`src/rtl/clock_switch_sequencer.sv`:
```
// Sequences clock-switch requests onto the select input of a glitch-free clock mux.
// Switches to a dead clock are refused; accepted switches wait out mux settle time, then a minimum dwell.
module clock_switch_sequencer #(
  parameter int   SETTLE_CYCLES = 8,
  parameter int   DWELL_CYCLES  = 16,
  parameter int   SYNC_STAGES   = 2,
  parameter logic RESET_SELECT  = 1'b0
) (
  input  logic clock,
  input  logic reset,
  input  logic request_valid,
  input  logic request_select,
  output logic request_ready,
  output logic response_valid,
  output logic response_error,
  input  logic clock_0_alive,
  input  logic clock_1_alive,
  output logic select,
  output logic busy
);

  localparam int CNT_MAX = (SETTLE_CYCLES > DWELL_CYCLES) ? SETTLE_CYCLES : DWELL_CYCLES;
  localparam int CNT_W   = $clog2(CNT_MAX + 1);
  localparam logic [CNT_W-1:0] SETTLE_LOAD = CNT_W'(SETTLE_CYCLES - 1);
  localparam logic [CNT_W-1:0] DWELL_LOAD  = CNT_W'((DWELL_CYCLES > 0) ? DWELL_CYCLES - 1 : 0);

  typedef enum logic [1:0] {
    IDLE   = 2'd0,
    SETTLE = 2'd1,
    DWELL  = 2'd2
  } state_t;

  state_t           state, state_n;
  logic [CNT_W-1:0] count, count_n;
  logic             select_n;
  logic             rsp_vld_n, rsp_err_n;

  logic [SYNC_STAGES-1:0] alive_0_sync, alive_1_sync;
  logic                   target_alive;

  // Alive synchronizers: cleared by reset so both clocks start out as dead
  always_ff @(posedge clock) begin
    if (reset) begin
      alive_0_sync <= '0;
      alive_1_sync <= '0;
    end else begin
      alive_0_sync <= {alive_0_sync[SYNC_STAGES-2:0], clock_0_alive};
      alive_1_sync <= {alive_1_sync[SYNC_STAGES-2:0], clock_1_alive};
    end
  end

  assign target_alive = request_select ? alive_1_sync[SYNC_STAGES-1]
                                       : alive_0_sync[SYNC_STAGES-1];

  always_comb begin
    state_n   = state;
    count_n   = count;
    select_n  = select;
    rsp_vld_n = 1'b0;
    rsp_err_n = 1'b0;
    case (state)
      IDLE: begin
        if (request_valid) begin
          if (request_select == select) begin
            rsp_vld_n = 1'b1;
          end else if (!target_alive) begin
            rsp_vld_n = 1'b1;
            rsp_err_n = 1'b1;
          end else begin
            select_n = request_select;
            state_n  = SETTLE;
            count_n  = SETTLE_LOAD;
          end
        end
      end
      SETTLE: begin
        // Counter is loaded with N-1 so expiry lands exactly N edges after the select change
        if (count == '0) begin
          rsp_vld_n = 1'b1;
          if (DWELL_CYCLES == 0) begin
            state_n = IDLE;
          end else begin
            state_n = DWELL;
            count_n = DWELL_LOAD;
          end
        end else begin
          count_n = count - 1'b1;
        end
      end
      DWELL: begin
        if (count == '0) begin
          state_n = IDLE;
        end else begin
          count_n = count - 1'b1;
        end
      end
      default: begin
        state_n = IDLE;
        count_n = '0;
      end
    endcase
  end

  // State, select and response registers; reset drops any pending response
  always_ff @(posedge clock) begin
    if (reset) begin
      state          <= IDLE;
      count          <= '0;
      select         <= RESET_SELECT;
      response_valid <= 1'b0;
      response_error <= 1'b0;
    end else begin
      state          <= state_n;
      count          <= count_n;
      select         <= select_n;
      response_valid <= rsp_vld_n;
      response_error <= rsp_err_n;
    end
  end

  assign request_ready = (state == IDLE) && !reset;
  assign busy          = (state != IDLE);

endmodule

```
`config.mk`:
```
export PLATFORM = asap7
export DESIGN_NAME = clock_switch_sequencer
export DESIGN_NICKNAME = d
export VERILOG_FILES = /design/src/rtl/clock_switch_sequencer.sv
export SDC_FILE = /design/constraint.sdc
export NUM_CORES = 1
export LEC_CHECK = 0
export BUFFER_PORTS_ARGS = -buffer_cell BUFx4_ASAP7_75t_R
export CELL_PAD_IN_SITES_DETAIL_PLACEMENT = 0
export CELL_PAD_IN_SITES_GLOBAL_PLACEMENT = 1
export CORE_AREA = 2 2 7.3 7.5
export CORNER = BC
export CTS_CLUSTER_SIZE = 20
export DETAILED_ROUTE_END_ITERATION = 8
export DIE_AREA = 0 0 9.3 9.5
export MAX_ROUTING_LAYER = M5
export PLACE_DENSITY = 0.75
export RECOVER_POWER = 100
export SLEW_MARGIN = 0
export SYNTH_ARGS = -nofsm -noshare
export SYNTH_HDL_FRONTEND = slang
export SYNTH_SLANG_ARGS = --single-unit
```
`constraint.sdc`:
```
# times in ps, capacitances in fF
create_clock -name clock -period 150 [get_ports clock]
set_input_delay 7.5 -clock clock [delete_from_list [all_inputs] [get_ports clock]]
set_output_delay 7.5 -clock clock [all_outputs]
set_load 0.5 [all_outputs]
```
======== Yosys cells after proc, flatten, opt, wreduce, memory -nomap -nowiden ========
Index checks and enable logic that the tools add are counted.
storage, ports and cells
  register bits ........................... 14
  input bits .............................. 6
  output and inout port bits .............. 5
  logic and storage cells ................. 47
cells by class
  add/sub/neg operators ................... 1
  equal/unequal tests ..................... 9
  muxes and demuxes ....................... 18
  bitwise gates (word level) .............. 3
  reduce and logical (&&, ||, !) cells .... 9
operators by type and width
  cell                 number
  $mux 5               5
  $pmux 5 s3           1
  $ne 2x2->1 const B   6
  $mux 2               5
  $reduce_and 4->1     2
  $pmux 2 s3           1
  $logic_not 5->1      1
  $mux 1               5
  $reduce_and 5->1     1
  $sub 5x1->5 const B  1
  $reduce_or 4->1      1
  $not 1->1            3
  $eq 2x1->1 const B   1
  $eq 2x2->1 const B   1
  $logic_not 2->1      1
  $pmux 1 s2           1
  $reduce_bool 2->1    1
  $eq 1x1->1           1
  $logic_and 1x1->1    1
  $logic_not 1->1      1

======== Logic depth before layout (Yosys ltp) ========
Gate-level depths: netlist (run 1).
  word-level depth ........................ 5
  depth in mapped cells ................... 5
  mapped depth without buffers ............ 4

======== Worst setup path after synthesis (run 1) ========
No wires, ideal clock.
  path kind ............................... register to register
  start point ............................. register select
  end point ............................... register count[2]
  library setup time ...................... 15.2 ps
  data arrival time ....................... 133.2 ps
  data required time ...................... 134.8 ps
  path slack .............................. 1.6 ps
  cell stages (with the launch flop) ...... 5
  path buffers ............................ 0
  cells stage by stage .................... DFFHQNx1 > INVx2 > AND4x2 > OA31x2 > OA211x2
on the way
  longest elaborated chain between the ends .. 3
RTL lines
  element                     line  source
  from (decl)                 18    output logic select,
  from (signal assigned)      115   select <= select_n;
  $eq 1x1->1                  64    if (request_select == select) begin
  $ne 2x2->1 (no line)        --
  $reduce_and 4->1 (no line)  --
  to (signal assigned)        114   count <= count_n;
  to (decl)                   34    logic [CNT_W-1:0] count, count_n;
No other way between the ends.
A chain may end at the register's enable or synchronous reset.

======== Final worst setup path (run 1) ========
Same ends and word-level chain as after synthesis.

==> summary.md, run 1 <==
| Metric | Value |
|---|---|
| Status | finished, final reports clean |
| Number of cells after detailed placement | 137 |
| TritonCTS buffer count | 3 |
| Critical R2R Launch | select |
| RSZ-0062 raised after global routing | no |
| Rel. slew slack | 88.5% |
| Setup Slack @ Placement | 3.45 ps |
| M4 wire len | 19 µm |
| CP Class | reg -> reg |
| Detail Route Antenna Nets | 0 |
| Commonest cells after routing, fill and taps aside | 12 x DFFHQNx1, 11 x BUFx3, 10 x INVx1, 10 x BUFx2, 10 x BUFx4 |
| Commonest non-fill, non-tap cell in the layout | DFFHQNx1 |
| Htree depth | 1 |
| Vias in the first global route | 777 |
| Final setup fails | 0 |
| Sw Ratio | 25.9% |
| Synthesized flop and latch total | 14 |
| Comb pwr share | 20.1% |
| Clk network pwr share | 30.1% |
| GRT Overall Usage | 3.67% |
| Via count | 785 |
| Area share of the largest cell type after synthesis | 37.9% |
| CTS Sinks | 14 |
| Layout area overhead | 34.5% |
| FF-to-FF path depth | 4 |
| M3 Routed Length | 88 µm |
| Ant diodes | 0 |
| Gate Count Post-Synth | 81 |
| Synth unique cells | 24 |
| Worst hold path endpoint | alive_0_sync[0] |
| Largest family of logic cells by synthesized area | simple AND/OR/NAND/NOR gates |
| DR iter-0 viols | 16 |
| Wire length per cell | 1.24 µm |
| Synthesized Nets | 87 |
| FF-to-FF End | count[2] |
| R2R setup slack | 6 ps |
| Crit-path max cell delay | 49 ps |
| WL M2 | 68 µm |
| Worst slew pin tran | 36.8 ps |
| Adder-Cell Fraction of Synth Area | 0% |
| Initial core utilization | 40.1% |
| Fmax achieved | 6.97 GHz |
| Design area | 14.5 µm² |
| IO Pins | 11 |
| Min-delay worst type | in -> reg |
| Hpwl dp | 153 µm |
| Worst skew pair latency | 32 ps |
| NetSw | 0.0000787 W |
| Final Non-Filler Cells | 148 |
| Simple logic cell fraction of the synthesized area | 27.6% |
| Worst setup SP type | flip-flop |
| Max_cap viols | 0 |
| Area contributors post-synth | DFFHQNx1 38%, NAND2x1 4.9%, OR3x1 4.9%, OA211x2 4.3%, AND2x2 4.1% |
| Setup_tns | 0 ps |
| Post-synthesis xor/xnor area fraction | 2.98% |
| First-pass DRT Iterations | 2 |
| Clock-pin slew on the worst setup and hold paths | 19 ps |
| FP Rows | 19 |
| WL final | 183 µm |
| Synth area leader | DFFHQNx1 |
| Cell Pwr Density | 21000 mW/mm² |
| Largest net degree at the start of global routing | 9 |
| Maximum VDD drop | 0.00832 V |
| Clock Skew | 2.33 ps |
| Root Buffer | BUFx2 |
| Max Slew Vio Count | 0 |
| Final Hold Viols | 0 |
| Final GP Congestion | 0.538 |
| CTS tree | done |
| Hold depth | 3 |
| Worst Path Required | 175 ps |
| Global-route wire length before repair | 330 µm |
| Buffers on Ports | 10 |
| Final min period | 144 ps |
| Mapped Area | 10.8 µm² |
| Final worst setup slack | 6.48 ps |
| Remaining DRCs | 0 |
| Nets | 117 |
| Placed instance area | 13.6 µm² |
| Crit path DAT | 169 ps |
| Seq/Total Area, Yosys | 37.9% |
| Core Area | 26.9 µm² |
| Mapped Avg Cell Area | 0.133 µm² |
| Crit end category | flip-flop |
| Fin crit share | 95.7% |
| Total gr overflow | 0 |
| Highest net fanout along the worst path | 5 |
| Compound-Gate Fraction of Synth Area | 22.7% |
| Share of layout cells above drive strength 1 | 50.9% |
| Yosys warns | 1 |
| Cell chain of the critical path | INVx2 > AND4x2 > OA31x2 > OA211x2 |
| Internal power | 0.000225 W |
| Seq pwr share | 49.8% |
| Area of the die | 88.4 µm² |
| Die height | 9.50 µm |
| Worst Hold Launch | clock_0_alive |
| Pleak | 9.97 nW |
| Deepest clock path buffer count | 2 |
| Die Width | 9.30 µm |
| Vias/cell | 5.30 |
| Slowest cell on the critical path | DFFHQNx1 |
==> layer usage <==
metal	track usage (%)	part of all wire (%)	up-vias
M1	-	-	336
M2	5.78	37	407
M3	5.50	48	34
M4	1.59	10	8
M5	0.890	3.3	0
M6	-	0	0
M7	-	0	-
==> final cells by class <==
class                           count  area (µm²)
Sequential cell                    14        4.11
Fill cell                         136        12.4
Tap cell                           38        1.11
Clock buffer                        4       0.335
Multi-Input combinational cell     51        5.74
Inverter                           12       0.554
Timing Repair Buffer               29        2.64
==> metrics by stage <==
stage          utilization, %  total power, W  hold WS, ps
2_1_floorplan               -        0.000198         9.65
3_3_place_gp             50.7        0.000215         24.1
3_5_place_dp             50.7        0.000215         24.0
4_1_cts                  54.1        0.000305         2.68
5_1_grt                  53.9        0.000311         2.04
6_report                 53.9        0.000304         3.16
==> what timing repair did <==
action | CTS | global route
setup buffers | 2 | 0
resized for setup | 2 | 0
hold endpoints to repair | 7 | 0
hold buffers | 5 | 0
setup endpoints to repair | 2 | 0
==> power by group through the flow <==
stage               Combinational, W  Sequential (W)  Clock [W]
floorplan                  0.0000402        0.000158          0
global placement           0.0000578        0.000157          0
detailed placement         0.0000579        0.000157          0
CTS                        0.0000621        0.000151  0.0000920
global route               0.0000642        0.000151  0.0000956
finish                     0.0000612        0.000151  0.0000914
==> logic make-up after synthesis <==
group                  Yosys count
AO/OA/AOI/OAI                   19
XOR/XNOR                         2
AND/OR/NAND/NOR                 30
buffers and inverters           16
flip-flops                      14
==> worst max-delay path by stage <==
stage | from | cells after the start | endpoint
2_1_floorplan | select | 4 | count[2]
3_3_place_gp | select | 4 | count[2]
3_5_place_dp | select | 4 | count[2]
4_1_cts | state[0] | 3 | request_ready
5_1_grt | select | 4 | count[2]
6_report | select | 4 | count[2]
==> cell usage after synthesis <==
| cell type | instances |
|---|---|
| AND2x2 | 5 |
| AND3x1 | 5 |
| AND4x1 | 3 |
| AND4x2 | 1 |
| AND5x2 | 1 |
| AO21x1 | 4 |
| AOI211x1 | 2 |
| AOI21x1 | 1 |
| AOI221x1 | 1 |
| BUFx2 | 2 |
| BUFx3 | 1 |
| BUFx6f | 1 |
| DFFHQNx1 | 14 |
| INVx1 | 9 |
| INVx2 | 3 |
| NAND2x1 | 6 |
| NOR2x1 | 2 |
| NOR3x1 | 1 |
| OA211x2 | 4 |
| OA21x2 | 4 |
| OA31x2 | 2 |
| OAI21x1 | 1 |
| OR3x1 | 6 |
| XNOR2x2 | 2 |
==> flip-flops by register name (all words and copies together), names as in the netlist <==
| name | count |
|---|---|
| alive_0_sync | 2 |
| alive_1_sync | 2 |
| select | 1 |
| response_valid | 1 |
| response_error | 1 |
| count | 5 |
| state | 2 |
==> critical path, delay by kind of cell (launching register included) <==
| family | cells | cell delay [ps] |
|---|---|---|
| flip-flops | 1 | 49 |
| AND/OR/NAND/NOR | 1 | 31 |
| AO/OA/AOI/OAI | 2 | 47 |
| buffers and inverters | 1 | 9 |
Power figures use the tool's default switching activity.
==> run 2, diff against run 1 <==
--- a/config.mk
+++ b/config.mk
@@ -14,7 +14,7 @@
 export DETAILED_ROUTE_END_ITERATION = 8
 export DIE_AREA = 0 0 9.3 9.5
 export MAX_ROUTING_LAYER = M5
-export PLACE_DENSITY = 0.75
+export PLACE_DENSITY_LB_ADDON = 0.1
 export RECOVER_POWER = 100
 export SLEW_MARGIN = 0
 export SYNTH_ARGS = -nofsm -noshare
==> run 2 against run 1 <==
Effect of this change: sequential power about the same; sequential cell count unchanged; power increased by 0.29%; highest routed layer unchanged; wire length increased by 7.1%; register-to-register slack got worse by 2 ps; largest power group unchanged; clock skew decreased by 0.52 ps; hold slack got worse by 0.91 ps; sequential share of layout area increased by 0.51 points; core utilization decreased by 0.76 points; clock-buffer cell count unchanged; critical path depth unchanged; maximum frequency decreased by 1.7%.
==> summary.md, run 2 (same netlist as run 1, synthesis figures left out) <==
| Metric | Value |
|---|---|
| Number of fill cells | 152 (+12%) |
| Layout area overhead | 32.6% |
| GRT Overall Usage | 3.70% (+0.021 points) |
| FP Rows | 19 (unchanged) |
| Largest net degree at the start of global routing | 9 (unchanged) |
| Global-route wire length before repair | 319 µm (-3.3%) |
| Detail Route Antenna Nets | 0 (unchanged) |
| Die Width | 9.30 µm (unchanged) |
| Clock Skew | 1.81 ps (-0.517 ps) |
| IO Pins | 11 (unchanged) |
| M3 Routed Length | 89 µm (+1.1%) |
| DR top layer | M5 |
| Worst slew pin tran | 36.9 ps (+0.102 ps) |
| Max reg flops | 5 (unchanged) |
| Area of the die | 88.4 µm² (unchanged) |
| Remaining DRCs | 0 (unchanged) |
| Seq pwr share | 50.0% (+0.2 points) |
| Deepest clock path buffer count | 2 (unchanged) |
| Placed instance area | 13.4 µm² (-1.7%) |
| Buffers on Ports | 10 (unchanged) |
| Die height | 9.50 µm (unchanged) |
| Clock-pin slew on the worst setup and hold paths | 20 ps (about the same) |
| Htree depth | 1 (unchanged) |
| Commonest cells after routing, fill and taps aside | 11 x DFFHQNx1, 11 x BUFx3, 10 x INVx1, 10 x BUFx4, 9 x BUFx2 |
| Fmax achieved | 6.85 GHz (-1.7%) |
| Final GP Congestion | 0.535 (-0.52%) |
| Most flop-heavy register | count |
| Rel. slew slack | 88.5% (about the same) |
| Worst skew pair latency | 32 ps (about the same) |
| Internal power | 0.000225 W (-0.16%) |
| Root Buffer | BUFx2 |
| Final Hold Viols | 0 (unchanged) |
| Worst Path Required | 177 ps (+2 ps) |
| Crit path DAT | 173 ps (+4 ps) |
| Status | finished, final reports clean |
| Initial core utilization | 40.1% (unchanged) |
| Vias in the first global route | 732 (-5.8%) |
| Worst setup SP type | flip-flop |
| CP Class | reg -> reg |
| NetSw | 0.0000800 W (+1.6%) |
| Share of layout cells above drive strength 1 | 50.9% (about the same) |
| FF-to-FF path depth | 4 (unchanged) |
| Crit end category | flip-flop |
| Via count | 760 (-3.2%) |
| First-pass DRT Iterations | 2 (unchanged) |
| CTS Sinks | 14 (unchanged) |
| Highest net fanout along the worst path | 5 (unchanged) |
| RSZ-0062 raised after global routing | no |
| Total gr overflow | 0 (unchanged) |
| Hold WS | 2.24 ps (-0.915 ps) |
| Sw Ratio | 26.2% (+0.33 points) |
| Fin crit share | 97.3% (+1.6 points) |
| CTS tree | done |
| TritonCTS buffer count | 3 (unchanged) |
| Cell Pwr Density | 21300 mW/mm² (+1.7%) |
| Hold depth | 3 (unchanged) |
| Final min period | 146 ps (+2.47 ps) |
| WL M2 | 85 µm (+25%) |
| Min-delay worst type | in -> reg |
| Clk network pwr share | 30.4% (+0.3 points) |
| DR iter-0 viols | 17 (+1) |
| Core Area | 26.9 µm² (unchanged) |
| Maximum VDD drop | 0.00710 V (-15%) |
| Max Slew Vio Count | 0 (unchanged) |
| Pleak | 9.54 nW (-4.3%) |
| Nets | 115 (-1.7%) |
| Reg area | 4.13 µm² (+0.35%) |
| M4 wire len | 13 µm (-32%) |
| Ant diodes | 0 (unchanged) |
| Hpwl dp | 151 µm (-1.1%) |
| Max_cap viols | 0 (unchanged) |
| R2R setup slack | 4 ps (-2 ps) |
| Final setup fails | 0 (unchanged) |
| Comb pwr share | 19.6% (-0.5 points) |
| Vias/cell | 5.21 (-1.9%) |
| Wire length per cell | 1.34 µm (+8.6%) |
| Footprint of the multi-input gates | 5.74 µm² (unchanged) |
| WL final | 196 µm (+7.1%) |
| Design area | 14.3 µm² (-1.4%) |
## run 2: stage by stage
step | total power (W) | std cells | util, % | TNS (ps) | setup WS, ps
after global placement | 0.000214 | 135 | 49.9 | -0.838 | -0.838
final | 0.000305 | 146 | 53.2 | 0 | 4.01
after floorplan | 0.000198 | 81 | - | 0 | 1.58
after global routing | 0.000313 | 146 | 53.2 | 0 | 1.07
after detailed placement | 0.000214 | 135 | 49.9 | -4.55 | -2.89
after CTS | 0.000306 | 146 | 53.2 | 0 | 2.65
## run 2: area by class of cell
class	count	share of cell area, %
Clock buffer	4	2.35
Inverter	12	3.88
Multi-Input combinational cell	51	40.2
Sequential cell	14	28.9
Tap cell	38	7.76
Timing Repair Buffer	27	16.9
## run 2: power by group through the flow
| stage | clock [W] | combinational (W) | sequential, W |
|---|---|---|---|
| after detailed placement | 0 | 0.0000560 | 0.000158 |
| after CTS | 0.0000938 | 0.0000601 | 0.000152 |
| after floorplan | 0 | 0.0000402 | 0.000158 |
| after global placement | 0 | 0.0000556 | 0.000158 |
| after global routing | 0.0000978 | 0.0000624 | 0.000153 |
| final | 0.0000928 | 0.0000596 | 0.000152 |
## run 2: worst paths after layout
path / from / to
max: count[1] / count[2]
max reg2reg: count[1] / count[2]
min: clock_0_alive / alive_0_sync[0]
min reg2reg: alive_0_sync[0] / alive_0_sync[1]
## run 2: worst max-delay path: stages (launching register included)
cell and delay, ps:
DFFHQNx2 53, AND5x2 33, NAND2x1 9, OA31x2 24, OA211x2 20
## run 2: what timing repair did
| action | 4_1_cts | 5_1_grt |
|---|---|---|
| endpoints found under the hold margin | 7 | 0 |
| setup buffers | 2 | 0 |
| cloned | 0 | 0 |
| hold buffers | 5 | 0 |
| setup endpoints to repair | 2 | 1 |
| gates resized for setup | 2 | 1 |
## run 2: routing by layer
metal  vias up  track usage (%)
M1         332                -
M2         400             6.22
M5           0             1.17
M3          22             4.87
M6           0                -
M7           -                -
M4           6             1.72
==> run 3, diff against run 2 <==
--- a/config.mk
+++ b/config.mk
@@ -13,6 +13,7 @@
 export CTS_CLUSTER_SIZE = 20
 export DETAILED_ROUTE_END_ITERATION = 8
 export DIE_AREA = 0 0 9.3 9.5
+export HOLD_SLACK_MARGIN = 5.0
 export MAX_ROUTING_LAYER = M5
 export PLACE_DENSITY_LB_ADDON = 0.1
 export RECOVER_POWER = 100
==> run 3 against run 2 <==
Effect of this change: maximum frequency about the same; sequential power about the same; worst setup slack about the same; sequential share of layout area down 0.29 points; final area up 1.0%; hold slack better by 10 ps; wire length down 1.0%; combinational power up 2%; sequential cell count unchanged; clock skew about the same; die area unchanged; highest routed layer unchanged.
==> summary.md, run 3 (same netlist as run 1, synthesis figures left out) <==
| Metric | Value |
|---|---|
| Status | finished, final reports clean |
| Area of the die | 88.4 µm² (unchanged) |
| Layout area overhead | 34.0% |
| Most flop-heavy register | count |
| RSZ-0062 raised after global routing | no |
| Worst setup SP type | flip-flop |
| First-pass DRT Iterations | 2 (unchanged) |
| Worst slew pin tran | 36.2 ps (-0.751 ps) |
| Initial core utilization | 40.1% (unchanged) |
| Max Slew Vio Count | 0 (unchanged) |
| Pleak | 9.63 nW (+0.91%) |
| Remaining DRCs | 0 (unchanged) |
| Final min period | 146 ps (+0.0000900 ps) |
| R2R setup slack | 4 ps (about the same) |
| FP Rows | 19 (unchanged) |
| Wire length per cell | 1.31 µm (-2.4%) |
| Crit path DAT | 173 ps (about the same) |
| Via count | 769 (+1.2%) |
| Final GP Congestion | 0.535 (unchanged) |
| Htree depth | 1 (unchanged) |
| Fin crit share | 97.3% (about the same) |
| Final Util | 53.7% (+0.54 points) |
| TritonCTS buffer count | 3 (unchanged) |
| Crit end category | flip-flop |
| Clock-pin slew on the worst setup and hold paths | 20 ps (about the same) |
| End of the critical path | count[2] |
| Nets | 117 (+1.7%) |
| Placed instance area | 13.4 µm² (unchanged) |
| Maximum VDD drop | 0.00711 V (about the same) |
| Fmax achieved | 6.85 GHz (about the same) |
| Largest net degree at the start of global routing | 9 (unchanged) |
| Cell Pwr Density | 21200 mW/mm² (-0.68%) |
| Highest net fanout along the worst path | 5 (unchanged) |
| Core Area | 26.9 µm² (unchanged) |
| Total gr overflow | 0 (unchanged) |
| Rel. slew slack | 88.7% (+0.23 points) |
| Design area | 14.4 µm² (+1.0%) |
| Deepest clock path buffer count | 2 (unchanged) |
| Critical R2R Launch | count[1] |
| Vias/cell | 5.20 (-0.18%) |
| FF-to-FF End | count[2] |
| FF-to-FF path depth | 4 (unchanged) |
| CTS Sinks | 14 (unchanged) |
| Max reg flops | 5 (unchanged) |
| Die Width | 9.30 µm (unchanged) |
| Number of fill cells | 150 (-1.3%) |
| Final Hold Viols | 0 (unchanged) |
| Final worst setup slack | 4.01 ps (-0.0000900 ps) |
| Share of layout cells above drive strength 1 | 51.8% (+0.89 points) |
| Die height | 9.50 µm (unchanged) |
| CTS tree | done |
| Vias in the first global route | 731 (-0.14%) |
| Min-delay worst type | in -> reg |
| Global-route wire length before repair | 317 µm (-0.63%) |
| Worst skew pair latency | 32 ps (about the same) |
| Max_cap viols | 0 (unchanged) |
| Critical path launch point | count[1] |
| Setup Slack @ Placement | -2.89 ps (unchanged) |
| Final setup fails | 0 (unchanged) |
| Buffers on Ports | 10 (unchanged) |
| Clock Skew | 1.82 ps (+0.0123 ps) |
| WL final | 194 µm (-1.0%) |
| CP Class | reg -> reg |
| Ant diodes | 0 (unchanged) |
| DR iter-0 viols | 10 (-7) |
| Root Buffer | BUFx2 |
| Commonest cells after routing, fill and taps aside | 11 x DFFHQNx1, 11 x BUFx2, 11 x BUFx3 |
| IO Pins | 11 (unchanged) |
| Detail Route Antenna Nets | 0 (unchanged) |
| Worst Path Required | 177 ps (about the same) |
| Hpwl dp | 151 µm (unchanged) |
| GRT Overall Usage | 3.66% (-0.031 points) |
[run 3: how the worst min path moves through the flow]
stage	end	start	depth (start not counted)
floorplan	alive_0_sync[0]	clock_0_alive	1
global placement	alive_1_sync[1]	reset	2
detailed placement	alive_0_sync[1]	reset	2
CTS	response_error	request_select	3
global route	alive_0_sync[1]	reset	4
finish	response_error	request_select	3
[run 3: through the flow]
step                hold slack [ps]  total power, W  setup TNS, ps  std cells
global placement               24.0        0.000214         -0.838        135
floorplan                      9.65        0.000198              0         81
detailed placement             24.1        0.000214          -4.55        135
CTS                            12.0        0.000307              0        148
global route                   12.6        0.000314              0        148
finish                         12.6        0.000306              0        148
[run 3: power by group]
| part | total (W) | internal, W | leakage (nW) | switching (W) |
|---|---|---|---|---|
| logic | 0.0000606 | 0.0000348 | 6.99 | 0.0000259 |
| registers | 0.000152 | 0.000148 | 2.42 | 0.00000462 |
| clock network | 0.0000927 | 0.0000431 | 0.217 | 0.0000497 |
| total | 0.000306 | 0.000226 | 9.63 | 0.0000801 |
[run 3: timing repair]
| item | 4_1_cts | 5_1_grt |
|---|---|---|
| hold buffers | 7 | 0 |
| resized for setup | 2 | 1 |
| setup endpoints to repair | 2 | 1 |
| endpoints found under the hold margin | 8 | 0 |
| setup buffers | 2 | 0 |
[run 3: cell type report]
class                   instances  area (µm²)  area share (%)
multi-input cells              51        5.74            39.8
flip-flops and latches         14        4.13            28.6
repair buffers                 29        2.57            17.8
well taps                      38        1.11            7.68
inverters                      12       0.554            3.84
clock buffers                   4       0.335            2.32
[run 3: routing by layer]
layer  vias to the layer above  GRT usage (%)  routed length (µm)
M6                           0              -                   0
M4                           6           1.72                  13
M5                           0           1.17                   7
M3                          22           4.80                  87
M1                         336              -                   -
M7                           -              -                   0
M2                         405           6.18                  85
[run 3: worst max-delay path: stages (launching register included)]
cell      delay, ps
DFFHQNx2         53
AND5x2           33
NAND2x1           9
OA31x2           24
OA211x2          20
